===== src/rtl/uart_pkg.sv =====
// Types and constants shared by the UART TX engine and the RX path.
package uart_pkg;

  typedef enum logic [1:0] {IDLE, START, DATA, STOP} tx_state_e;

  localparam logic UART_IDLE_LVL  = 1'b1;
  localparam logic UART_START_LVL = 1'b0;

  // Frame length in bit periods: start bit, data bits, stop bits.
  function automatic int unsigned uart_frame_len(input int unsigned data_bits,
                                                 input int unsigned stop_bits);
    return 1 + data_bits + stop_bits;
  endfunction

endpackage


===== src/rtl/uart_sync_fifo.sv =====
// Synchronous FIFO. Push is registered; the head entry is always visible on pop_data.
// Pushes while full and pops while empty are dropped.
module uart_sync_fifo #(
  parameter int WIDTH = 8,
  parameter int DEPTH = 8
) (
  input  logic                     clk,
  input  logic                     rst,
  input  logic                     push,
  input  logic [WIDTH-1:0]         push_data,
  input  logic                     pop,
  output logic [WIDTH-1:0]         pop_data,
  output logic                     full,
  output logic                     empty,
  output logic [$clog2(DEPTH):0]   level
);

  localparam int AW = $clog2(DEPTH);

  logic [WIDTH-1:0] mem [DEPTH];
  logic [AW-1:0]    wr_ptr;
  logic [AW-1:0]    rd_ptr;
  logic             do_push;
  logic             do_pop;

  assign full     = (level == (AW + 1)'(DEPTH));
  assign empty    = (level == '0);
  assign do_push  = push && !full;
  assign do_pop   = pop && !empty;
  assign pop_data = mem[rd_ptr];

  // DEPTH is a power of two, so the pointers wrap by natural overflow.
  always_ff @(posedge clk or posedge rst) begin
    if (rst) begin
      wr_ptr <= '0;
      rd_ptr <= '0;
      level  <= '0;
    end else begin
      if (do_push) wr_ptr <= wr_ptr + 1'b1;
      if (do_pop)  rd_ptr <= rd_ptr + 1'b1;
      if (do_push && !do_pop)
        level <= level + 1'b1;
      else if (do_pop && !do_push)
        level <= level - 1'b1;
    end
  end

  always_ff @(posedge clk) begin
    if (do_push) mem[wr_ptr] <= push_data;
  end

endmodule


===== src/rtl/uart_tx_engine.sv =====
// 8N1-style UART transmitter: bytes queue in a FIFO and are shifted out LSB first on baud_tick.
// Start bit begins on the first tick after a push; in_ready drops only while the FIFO is full.
module uart_tx_engine
  import uart_pkg::*;
#(
  parameter int DATA_BITS  = 8,
  parameter int FIFO_DEPTH = 8,
  parameter int STOP_BITS  = 1
) (
  input  logic                          clk,
  input  logic                          rst,
  input  logic                          baud_tick,
  input  logic [DATA_BITS-1:0]          in_data,
  input  logic                          in_valid,
  output logic                          in_ready,
  output logic                          tx,
  output logic                          tx_en,
  output logic [$clog2(FIFO_DEPTH):0]   fifo_level,
  output logic                          tx_idle
);

  localparam int BCW = $clog2(DATA_BITS);

  tx_state_e            state;
  logic [DATA_BITS-1:0] shift;
  logic [DATA_BITS-1:0] head;
  logic [BCW-1:0]       bit_cnt;
  logic                 stop_cnt;
  logic                 full;
  logic                 empty;
  logic                 push;
  logic                 pop;
  logic                 last_stop;

  assign in_ready  = !full;
  assign push      = in_valid && in_ready;
  assign last_stop = (stop_cnt == 1'(STOP_BITS - 1));

  // The FIFO head is consumed on the tick that launches a start bit.
  always_comb begin
    pop = 1'b0;
    if (baud_tick && !empty && (state == IDLE || (state == STOP && last_stop)))
      pop = 1'b1;
  end

  uart_sync_fifo #(
    .WIDTH (DATA_BITS),
    .DEPTH (FIFO_DEPTH)
  ) u_fifo (
    .clk       (clk),
    .rst       (rst),
    .push      (push),
    .push_data (in_data),
    .pop       (pop),
    .pop_data  (head),
    .full      (full),
    .empty     (empty),
    .level     (fifo_level)
  );

  always_ff @(posedge clk or posedge rst) begin
    if (rst) begin
      state    <= IDLE;
      tx       <= UART_IDLE_LVL;
      tx_en    <= 1'b0;
      tx_idle  <= 1'b1;
      shift    <= '0;
      bit_cnt  <= '0;
      stop_cnt <= 1'b0;
    end else begin
      tx_idle <= empty && (state == IDLE);
      if (baud_tick) begin
        unique case (state)
          IDLE: begin
            if (!empty) begin
              shift <= head;
              tx    <= UART_START_LVL;
              tx_en <= 1'b1;
              state <= START;
            end
          end
          START: begin
            tx      <= shift[0];
            bit_cnt <= '0;
            state   <= DATA;
          end
          DATA: begin
            if (bit_cnt == BCW'(DATA_BITS - 1)) begin
              tx       <= UART_IDLE_LVL;
              stop_cnt <= 1'b0;
              state    <= STOP;
            end else begin
              shift   <= shift >> 1;
              tx      <= shift[1];
              bit_cnt <= bit_cnt + 1'b1;
            end
          end
          STOP: begin
            if (!last_stop) begin
              stop_cnt <= stop_cnt + 1'b1;
            end else if (!empty) begin
              // Next byte follows straight on, no idle bit between frames.
              shift <= head;
              tx    <= UART_START_LVL;
              state <= START;
            end else begin
              tx    <= UART_IDLE_LVL;
              tx_en <= 1'b0;
              state <= IDLE;
            end
          end
          default: state <= IDLE;
        endcase
      end
    end
  end

endmodule


===== config.mk =====
export PLATFORM = ihp-sg13g2
export DESIGN_NAME = uart_tx_engine
export DESIGN_NICKNAME = d
export VERILOG_FILES = /design/src/rtl/uart_pkg.sv /design/src/rtl/uart_sync_fifo.sv /design/src/rtl/uart_tx_engine.sv
export SDC_FILE = /design/constraint.sdc
export NUM_CORES = 1
export LEC_CHECK = 0
export BUFFER_PORTS_ARGS = -buffer_cell sg13g2_buf_2
export CAP_MARGIN = 10
export CORE_ASPECT_RATIO = 0.9
export CORE_MARGIN = 20
export CORE_UTILIZATION = 59
export CTS_BUF_LIST = sg13g2_buf_8
export DETAILED_ROUTE_END_ITERATION = 7
export HOLD_SLACK_MARGIN = 0.05
export PLACE_DENSITY = 0.9
export SYNTH_ARGS = -nofsm -noshare
export SYNTH_HDL_FRONTEND = slang
export SYNTH_SLANG_ARGS = --single-unit

===== constraint.sdc =====
create_clock -name clk -period 1.9 [get_ports clk]
set_clock_uncertainty 0.2 [all_clocks]
set_input_delay 0.095 -clock clk [delete_from_list [all_inputs] [get_ports clk]]
set_output_delay 0.095 -clock clk [all_outputs]
set_load 0.01 [all_outputs]

==> results of run 1 <==
## final cells by class
type                       instances  area share, %
sequential                        90           49.2
multi-input combinational        209           34.2
timing repair buffer              52           5.99
tie                               64           5.18
clock buffer                      17           4.47
inverter                          11          0.668
clock inverter                     6          0.364
## flip-flops by register name, indices dropped and copies added, names as in the netlist
signal	cells
tx	1
tx_idle	1
u_fifo.level	4
tx_en	1
u_fifo.wr_ptr	3
bit_cnt	3
state	2
u_fifo.mem	64
u_fifo.rd_ptr	3
shift	8
## through the flow
step           cell area (µm²)  hold WS [ns]  total power [W]  setup WS (ns)  std cells
2_1_floorplan             8180        0.0242          0.00592          0.530        392
3_3_place_gp              8350        0.0740          0.00634          0.284        415
3_5_place_dp              8350        0.0798          0.00645          0.199        415
4_1_cts                   8970        0.0879          0.00760          0.177        449
5_1_grt                   8970        0.0969          0.00791         0.0745        449
6_report                  8970        0.0889          0.00758          0.177        449
## report_power, final
group | internal [W] | total (W) | switching [W]
sequential | 0.00384 | 0.00425 | 0.000403
combinational | 0.00126 | 0.00221 | 0.000941
clock | 0.000660 | 0.00112 | 0.000461
## per-layer routing
metal / wire length [µm] / up-vias / track usage [%]
Metal1: - / 1443 / -
Metal2: 6420 / 1286 / 18.2
Metal3: 4980 / 66 / 10.7
Metal4: 385 / 5 / 0.136
Metal5: 23 / - / 0
## cells in the mapped netlist (7+ instances only)
cell             instances  share of area, %
sg13g2_buf_1             7              0.66
sg13g2_xnor2_1           9               1.7
sg13g2_inv_1            11              0.78
sg13g2_nand3_1          15               1.8
sg13g2_dfrbpq_1         90                57
sg13g2_nand2_1          19               1.8
sg13g2_o21ai_1          23               2.7
sg13g2_mux4_1           16               7.9
sg13g2_a21oi_1           9               1.1
sg13g2_mux2_1           65                15
sg13g2_nand2b_1         13               1.5
sg13g2_buf_2             7              0.82
## cell families after synthesis
family,share of synthesized area (%)
buffers and inverters,3.13
XOR/XNOR,2.07
multiplexers,23.2
AO/OA/AOI/OAI,5.03
AND/OR/NAND/NOR,9.40
flip-flops,57.1
other,0.0940
## placed cells by master (no fill, tap or decap), types with 9 or more instances in the layout
cell type              n
sg13g2_a21oi_1         9
sg13g2_buf_1          19
sg13g2_buf_2          20
sg13g2_buf_8          18
sg13g2_dfrbpq_1       90
sg13g2_dlygate4sd3_1  11
sg13g2_inv_1          17
sg13g2_mux2_1         65
sg13g2_mux4_1         16
sg13g2_nand2_1        19
sg13g2_nand2b_1       13
sg13g2_nand3_1        15
sg13g2_o21ai_1        23
sg13g2_tiehi          64
sg13g2_xnor2_1         9
## worst reg2reg max path, delay by kind of cell, from the launching register on
family,cells,stage delay [ns]
multiplexers,1,0.25
AO/OA/AOI/OAI,1,0.15
AND/OR/NAND/NOR,3,0.74
flip-flops,1,0.26
## path summary, 6_finish.rpt
| check | from | to | cells past startpoint |
|---|---|---|---|
| setup / recovery | u_fifo.level[0]$_DFFE_PP0P_ | u_fifo.mem[5][6]$_DFFE_PP_ | 5 |
| hold / removal | shift[4]$_DFFE_PP0P_ | shift[4]$_DFFE_PP0P_ | 2 |
| setup reg to reg | u_fifo.level[0]$_DFFE_PP0P_ | u_fifo.mem[5][6]$_DFFE_PP_ | 5 |
| hold reg to reg | shift[4]$_DFFE_PP0P_ | shift[4]$_DFFE_PP0P_ | 2 |
| max in group asynchronous | rst | tx$_DFFE_PP1P_ | 4 |
| min in group asynchronous | rst | u_fifo.rd_ptr[0]$_DFFE_PP0P_ | 3 |
==> metrics, run 1 <==
ratio of routed vias to standard cells=6.24; violated checks=max-fanout violations; maximum clock frequency=between 500 and 600 MHz; worst min-delay path category=reg2reg; wire length of the first global-routing pass=18.7 mm; number of max-fanout violations in the final report=1; Core Util, Final=70.6%; post-cts repair resize count=0; I/O pin cnt=20; unrepaired setup endpoints after global routing=false; crit share post-route=90.7%; outcome=complete, but fails checks; initial standard-cell utilization of the core=60.8%; pin count of the biggest net entering global routing=17; Std-Cell Core Area=0.0127 mm²; Slew HR=between 70% and 80%; total negative setup slack=0 ns; clock tree from TritonCTS=built; Die X-Extent=161 µm; Gate Count Post-Synth=329; placer's final routability congestion estimate=0.471; number of max-slew violations in the final report=0; leakage power=slightly below 300 nW; slowest cell on the critical path=sg13g2_nand3_1; H-Tree Depth=4; Core Rows=28; setup fix buffers added after clock tree synthesis=0; Die Y=149 µm; setup-violating endpoint count in the final report=0; overall die area=approximately 0.024 mm²; total area of multi-input combinational cells=~0.003 mm²; global-route usage over all layers=under 10%; count of input and output buffers=19; total vias in the final route=roughly 2.8k; sequential cell area in the final layout=0.00441 mm²; Largest delay share family, worst path=simple AND/OR/NAND/NOR gates; filler cell count=523; antenna violations before repair=0; worst IR drop on VDD=13600 µV; Clock Tree Root=sg13g2_buf_8; number of library cell types mapped by synthesis=32; crit path DAT=about 1.6 ns; inserted tap cell count=0; critical path capture point type=register; Worst Path Class, Setup=reg2reg; ratio of cells with drive above 1 in the final layout=10.2%; measured slew at the worst slew-check pin=0.560 ns; Seq/Total Area, Yosys=roughly 57%; largest fanout on the critical path=8; Bufs on Longest Clock Path=2; final wirelength=11.8 mm; number of sinks on the clock net=90; max-cap check violation count=0; vias in the first global route=2872; series of cell instances along the critical path=nor3_2 > a21oi_2 > and2_1 > nand3_1 > mux2_1; count of hold buffers inserted by post-cts repair=11; Hold Vio Cnt, Final=0; Synth Register Bits=90; Crit path required time=1.80 ns; prevailing post-synth register cell=sg13g2_dfrbpq_1; worst reg2reg setup slack=around 0.18 ns; power density cells=around 840 mW/mm²; remaining antenna violation count=0; Nets=457; drt first-iter violations=204; per-cell routed wire length=around 26 µm; Mean Syn Cell Area=approximately 23 µm²; clock period minus final worst setup slack=1.72 ns; count of yosys warnings during synthesis=1; number of iterations in the first detailed-routing pass=4; Area growth syn-to-layout=16.1%; cell area after synthesis=0.00772 mm²; slowest cell delay on critical path=0.48 ns; estimated wirelength of the detail-placed design=8.67 mm; insertion delay of the later-clocked pin in the worst-skew pair=0.23 ns; TritonCTS buffer count=17; Buf+Inv Stages, Crit Path=0; sum of overflow across all layers after global routing=0; n_diodes=0; startpoint class of the critical path=register; detailed-route DRC error count=0; clock slew seen by the registers of the worst setup and hold paths=0.03 ns
No activity file was read; power rests on OpenSTA's default activity.
==> run 2: changes to the inputs <==
Settings changed: CELL_PAD_IN_SITES_DETAIL_PLACEMENT from default to 1, CELL_PAD_IN_SITES_GLOBAL_PLACEMENT from default to 1, CORE_UTILIZATION 59 to 57, PLACE_DENSITY 0.9 to 0.95.
==> metrics, run 2 (synthesized netlist as in run 1, its figures left out) <==
vias in the first global route=3257 (+13%); drt first-iter violations=198 (-2.9%); sequential fraction of design power=54.8% (-1.3 points); count of hold buffers inserted by post-cts repair=11 (unchanged); violated checks=max-fanout violations; leakage power=257 nW (-14%); most common library cell in the layout ignoring fill and taps=sg13g2_dfrbpq_1; ratio of routed vias to standard cells=6.74 (+8.1%); setup-violating endpoint count in the final report=0 (unchanged); slowest cell on the critical path=sg13g2_or4_1; placer's final routability congestion estimate=0.467 (-0.72%); source of the worst hold timing path=shift[6]$_DFFE_PP0P_; wire length of the first global-routing pass=24.7 mm (+32%); antenna violations before repair=0 (unchanged); measured slew at the worst slew-check pin=0.356 ns (-0.203 ns); reg-to-reg startpoint=u_fifo.level[1]$_DFFE_PP0P_; Min-Delay Endpoint=shift[6]$_DFFE_PP0P_; Buf+Inv Stages, Crit Path=2 (+2); power density cells=874 mW/mm² (+3.5%); insertion delay of the later-clocked pin in the worst-skew pair=0.23 ns (about the same); most frequent cell on the critical path=sg13g2_buf_1; TritonCTS buffer count=17 (unchanged); Core Rows=28 (unchanged); overall die area=0.0245 mm² (+2.6%); initial standard-cell utilization of the core=59.6% (-1.2 points); Metal4 Resource Use GR=0.652% (+0.52 points); max-cap check violation count=0 (unchanged); maximum clock frequency=585 MHz (+0.76%); commonest cells after routing, fill and taps aside=90 x sg13g2_dfrbpq_1, 65 x sg13g2_mux2_1, 64 x sg13g2_tiehi; unrepaired setup endpoints after global routing=false; internal power of the cells=0.00579 W (+0.39%); cell depth of the worst hold path=2 (unchanged); worst IR drop on VDD=10400 µV (-24%); number of max-fanout violations in the final report=1 (unchanged); estimated wirelength of the detail-placed design=10.4 mm (+20%); Die X-Extent=163 µm (+1.3%); count of input and output buffers=19 (unchanged); H-Tree Depth=4 (unchanged); Sw Share=26.8% (+3.0 points); slowest cell delay on critical path=0.35 ns (-0.13 ns); length in cells of the worst reg-to-reg path=7 (+2); sum of overflow across all layers after global routing=0 (unchanged); clock tree from TritonCTS=built; clock period minus final worst setup slack=1.71 ns (-0.0131 ns); Area growth syn-to-layout=17.3%; final wirelength=16.3 mm (+38%); worst r2r dst=shift[3]$_DFFE_PP0P_; Worst Path Class, Setup=reg2reg; remaining antenna violation count=0 (unchanged); I/O pin cnt=20 (unchanged); clock slew seen by the registers of the worst setup and hold paths=0.03 ns (about the same); top flop regs=u_fifo.mem: 64 flops, shift: 8 flops, u_fifo.level: 4 flops; Clock Tree Root=sg13g2_buf_8; net switching power of the design=0.00212 W (+18%); number of sinks on the clock net=90 (unchanged); startpoint class of the critical path=register; series of cell instances along the critical path=buf_1 > or4_1 > a22oi_1 > nand2b_1 > buf_1 > nand2_1 > o21ai_1; outcome=complete, but fails checks; global routing usage on Metal2=25.8% (+7.6 points); largest fanout on the critical path=8 (unchanged); Std-Cell Core Area=0.0130 mm² (+2.0%); flip-flop count of the largest register after layout=64 (unchanged); clock network power share=14.7% (about the same); global-route usage over all layers=9.39% (+2.4 points); number of iterations in the first detailed-routing pass=4 (unchanged); Hold Vio Cnt, Final=0 (unchanged); ratio of cells with drive above 1 in the final layout=11.0% (+0.72 points); crit path DAT=1.59 ns (-0.03 ns); number of max-slew violations in the final report=0 (unchanged); critical path capture point type=register; Nets=464 (+1.5%); setup fix buffers added after clock tree synthesis=0 (unchanged); pin count of the biggest net entering global routing=17 (unchanged); Logic pwr share=30.5% (+1.4 points); Die Y=150 µm (+1.3%); Global Route Metal3 Usage=12.9% (+2.3 points); n_diodes=0 (unchanged); worst min-delay path category=reg2reg; detailed-route DRC error count=0 (unchanged); Biggest register=u_fifo.mem; crit share post-route=90.0% (-0.69 points); Bufs on Longest Clock Path=2 (unchanged); total vias in the final route=3075 (+9.8%); total design power=0.00792 W (+4.5%); most used routing layer=Metal2; worst hold slack=0.0896 ns (+0.000673 ns); per-cell routed wire length=35.8 µm (+36%); Slew HR=85.8% (+8.1 points); Largest delay share family, worst path=simple AND/OR/NAND/NOR gates; Crit path required time=1.78 ns (-0.02 ns); inserted tap cell count=0 (unchanged); worst reg2reg setup slack=0.19 ns (about the same); post-cts repair resize count=0 (unchanged); total negative setup slack=0 ns (unchanged)
run 2: cell count changes in the layout (fill, tap and decap cells not counted), sizes merged:
cell | before | now
buf | 58 | 65
run 2: metrics by stage:
stage          instances  util [%]  worst slack, ns  cell area [µm²]
2_1_floorplan        392         -            0.530             8180
3_3_place_gp         422      65.2            0.390             8440
3_5_place_dp         422      65.2            0.357             8440
4_1_cts              456      69.9            0.245             9050
5_1_grt              456      69.9            0.112             9050
6_report             456      69.9            0.190             9050
run 2: per-layer routing:
layer	wire length (µm)	share of wire [%]
Metal4	773	4.7
Metal2	9140	56
Metal3	6360	39
Metal5	37	0.23
run 2: cell type report:
class | instances | area [µm²]
sequential | 90 | 4410
multi-input combinational | 209 | 3060
timing repair buffer | 59 | 624
clock inverter | 6 | 32.7
clock buffer | 17 | 401
fill | 718 | 3900
inverter | 11 | 59.9
tie | 64 | 464
run 2: worst reg2reg max path, stage by stage, from the launching register on:
cell and delay, ns:
sg13g2_dfrbpq_1 0.19, sg13g2_buf_1 0.17, sg13g2_or4_1 0.35, sg13g2_a22oi_1 0.14, sg13g2_nand2b_1 0.16, sg13g2_buf_1 0.19
sg13g2_nand2_1 0.10, sg13g2_o21ai_1 0.08
run 2: how the worst max path moves through the flow:
stage	startpoint	end	slack, ns	cells after the start
2_1_floorplan	u_fifo.level[1]$_DFFE_PP0P_	u_fifo.mem[6][1]$_DFFE_PP_	0.53	5
3_3_place_gp	u_fifo.level[1]$_DFFE_PP0P_	u_fifo.level[2]$_DFFE_PP0P_	0.39	6
3_5_place_dp	u_fifo.level[0]$_DFFE_PP0P_	u_fifo.mem[0][4]$_DFFE_PP_	0.36	6
4_1_cts	in_valid	u_fifo.mem[3][5]$_DFFE_PP_	0.25	8
5_1_grt	u_fifo.level[1]$_DFFE_PP0P_	u_fifo.level[3]$_DFFE_PP0P_	0.11	6
6_report	u_fifo.level[1]$_DFFE_PP0P_	shift[3]$_DFFE_PP0P_	0.19	7
run 2: power groups by stage:
| stage | clock network [W] | registers (W) | logic, W |
|---|---|---|---|
| 5_1_grt | 0.00123 | 0.00440 | 0.00259 |
| 3_5_place_dp | 0 | 0.00433 | 0.00225 |
| 3_3_place_gp | 0 | 0.00428 | 0.00214 |
| 4_1_cts | 0.00115 | 0.00432 | 0.00232 |
| 6_report | 0.00116 | 0.00434 | 0.00241 |
| 2_1_floorplan | 0 | 0.00412 | 0.00180 |
==> run 3: changes to the inputs <==
Settings changed: RECOVER_POWER from default to 25.
==> metrics, run 3 (synthesized netlist as in run 1, its figures left out) <==
net switching power of the design=0.00212 W (-0.27%); Core Rows=28 (unchanged); sum of overflow across all layers after global routing=0 (unchanged); most common library cell in the layout ignoring fill and taps=sg13g2_dfrbpq_1; length in cells of the worst reg-to-reg path=6 (-1); setup-violating endpoint count in the final report=0 (unchanged); inserted tap cell count=0 (unchanged); remaining antenna violation count=0 (unchanged); Core Util, Final=69.7% (-0.17 points); Biggest register=u_fifo.mem; estimated wirelength of the detail-placed design=10.4 mm (unchanged); Metal3 Wirelength=6.39 mm (+0.47%); Logic pwr share=30.4% (about the same); top flop regs=u_fifo.mem: 64 flops, shift: 8 flops, u_fifo.level: 4 flops; number of max-slew violations in the final report=0 (unchanged); global-route usage over all layers=9.39% (unchanged); setup fix buffers added after clock tree synthesis=0 (unchanged); Sw Share=26.8% (about the same); total design power=0.00790 W (-0.24%); slowest cell on the critical path=sg13g2_nand3_1; maximum clock frequency=580 MHz (-0.79%); final wirelength=16.3 mm (-0.21%); post-cts repair resize count=0 (unchanged); detailed-route DRC error count=0 (unchanged); Area growth syn-to-layout=17.0%; ratio of cells with drive above 1 in the final layout=8.99% (-2.0 points); wire length of the first global-routing pass=24.7 mm (unchanged); clock tree from TritonCTS=built; outcome=complete, but fails checks; commonest cells after routing, fill and taps aside=90 x sg13g2_dfrbpq_1, 65 x sg13g2_mux2_1, 64 x sg13g2_tiehi; measured slew at the worst slew-check pin=0.374 ns (+0.0175 ns); Slew HR=85.1% (-0.70 points); n_diodes=0 (unchanged); Crit path required time=1.80 ns (+0.02 ns); largest fanout on the critical path=8 (unchanged); clock period minus final worst setup slack=1.72 ns (+0.0136 ns); I/O pin cnt=20 (unchanged); number of iterations in the first detailed-routing pass=4 (unchanged); wire length the detailed router placed on Metal2=9.23 mm (+1.1%); worst reg2reg setup slack=0.18 ns (about the same); unrepaired setup endpoints after global routing=false; clock slew seen by the registers of the worst setup and hold paths=0.03 ns (about the same); crit path DAT=1.62 ns (+0.03 ns); antenna violations before repair=0 (unchanged); initial standard-cell utilization of the core=59.6% (unchanged); H-Tree Depth=4 (unchanged); clock network power share=14.7% (about the same); total vias in the final route=3087 (+0.39%); series of cell instances along the critical path=buf_1 > or4_1 > nand3_1 > nand4_1 > mux2_1 > nor2_1; worst hold slack=0.0913 ns (+0.00172 ns); worst min-delay path category=reg2reg; placer's final routability congestion estimate=0.467 (unchanged); TritonCTS buffer count=17 (unchanged); post-layout instance area=0.00903 mm² (-0.24%); overall die area=0.0245 mm² (unchanged); count of input and output buffers=19 (unchanged); reg-to-reg startpoint=u_fifo.level[1]$_DFFE_PP0P_; insertion delay of the later-clocked pin in the worst-skew pair=0.23 ns (about the same); Die X-Extent=163 µm (unchanged); critical path capture point type=register; Nets=464 (unchanged); power density cells=874 mW/mm² (about the same); flip-flop count of the largest register after layout=64 (unchanged); per-cell routed wire length=35.7 µm (-0.21%); crit share post-route=90.7% (+0.71 points); ratio of routed vias to standard cells=6.77 (+0.39%); cell depth of the worst hold path=2 (unchanged); worst r2r dst=u_fifo.level[3]$_DFFE_PP0P_; Bufs on Longest Clock Path=2 (unchanged); Buf+Inv Stages, Crit Path=1 (-1); filler cell count=726 (+1.1%); violated checks=max-fanout violations; number of sinks on the clock net=90 (unchanged); total negative setup slack=0 ns (unchanged); sequential fraction of design power=54.9% (about the same); worst IR drop on VDD=10300 µV (-0.39%); leakage power=257 nW (-0.11%); Largest delay share family, worst path=simple AND/OR/NAND/NOR gates; max-cap check violation count=0 (unchanged); Die Y=150 µm (unchanged); number of max-fanout violations in the final report=1 (unchanged); Min-Delay Endpoint=shift[6]$_DFFE_PP0P_; Hold Vio Cnt, Final=0 (unchanged); Std-Cell Core Area=0.0130 mm² (unchanged); vias in the first global route=3257 (unchanged); source of the worst hold timing path=shift[6]$_DFFE_PP0P_; drt first-iter violations=201 (+1.5%); routed length on Metal4=649 µm (-16%); slowest cell delay on critical path=0.32 ns (-0.03 ns); Clock Tree Root=sg13g2_buf_8; startpoint class of the critical path=register; post-detailed-placement cell area=0.00844 mm² (unchanged); Worst Path Class, Setup=reg2reg; pin count of the biggest net entering global routing=17 (unchanged); internal power of the cells=0.00578 W (-0.23%)
[run 3: changes by cell type in the layout (fill, tap and decap cells not counted)]
| cell | change |
|---|---|
| sg13g2_buf_1 | +8 |
| sg13g2_buf_2 | -8 |
| sg13g2_nor3_1 | +1 |
| sg13g2_nor3_2 | -1 |
[run 3: repair_timing]
item | CTS | global route
endpoints found under the setup margin | 0 | 0
endpoints found under the hold margin | 74 | 0
hold buffers | 11 | 0
[run 3: worst max-delay path by stage]
stage                                      from                           to  slack, ns  cells after the start
detailed placement  u_fifo.level[0]$_DFFE_PP0P_   u_fifo.mem[0][4]$_DFFE_PP_       0.36                      6
CTS                                    in_valid   u_fifo.mem[3][5]$_DFFE_PP_       0.25                      8
floorplan           u_fifo.level[1]$_DFFE_PP0P_   u_fifo.mem[6][1]$_DFFE_PP_       0.53                      5
global placement    u_fifo.level[1]$_DFFE_PP0P_  u_fifo.level[2]$_DFFE_PP0P_       0.39                      6
finish              u_fifo.level[1]$_DFFE_PP0P_  u_fifo.level[3]$_DFFE_PP0P_       0.18                      6
global route        u_fifo.level[1]$_DFFE_PP0P_  u_fifo.level[3]$_DFFE_PP0P_       0.13                      6
[run 3: worst reg2reg max path, stage by stage (launching register included)]
cell and delay [ns]:
sg13g2_dfrbpq_1 0.19, sg13g2_buf_1 0.19, sg13g2_or4_1 0.27, sg13g2_nand3_1 0.32, sg13g2_nand4_1 0.17, sg13g2_mux2_1 0.20, sg13g2_nor2_1 0.07
[run 3: area by class of cell]
type	instances	area, µm²	area share, %
Tie cell	64	464	5.14
Sequential cell	90	4410	48.8
Multi-Input combinational cell	209	3060	33.8
Clock buffer	17	401	4.44
Clock inverter	6	32.7	0.362
Timing Repair Buffer	59	610	6.75
Inverter	11	59.9	0.663
[run 3: stage by stage]
step,instances,setup slack [ns]
after floorplan,392,0.530
after global placement,422,0.390
after detailed placement,422,0.357
after CTS,456,0.245
after global routing,456,0.127
final,456,0.177
[run 3: power groups by stage]
stage	Combinational (W)	Sequential, W	Clock (W)
final	0.00240	0.00434	0.00116
after detailed placement	0.00225	0.00433	0
after global placement	0.00214	0.00428	0
after global routing	0.00257	0.00440	0.00123
after CTS	0.00232	0.00432	0.00115
after floorplan	0.00180	0.00412	0
[run 3: layer usage]
layer,track usage [%],share of wire (%),vias up
Metal2,25.8,57,1532
Metal5,0,0,-
Metal3,12.9,39,95
Metal1,-,-,1460
Metal4,0.652,4.0,0
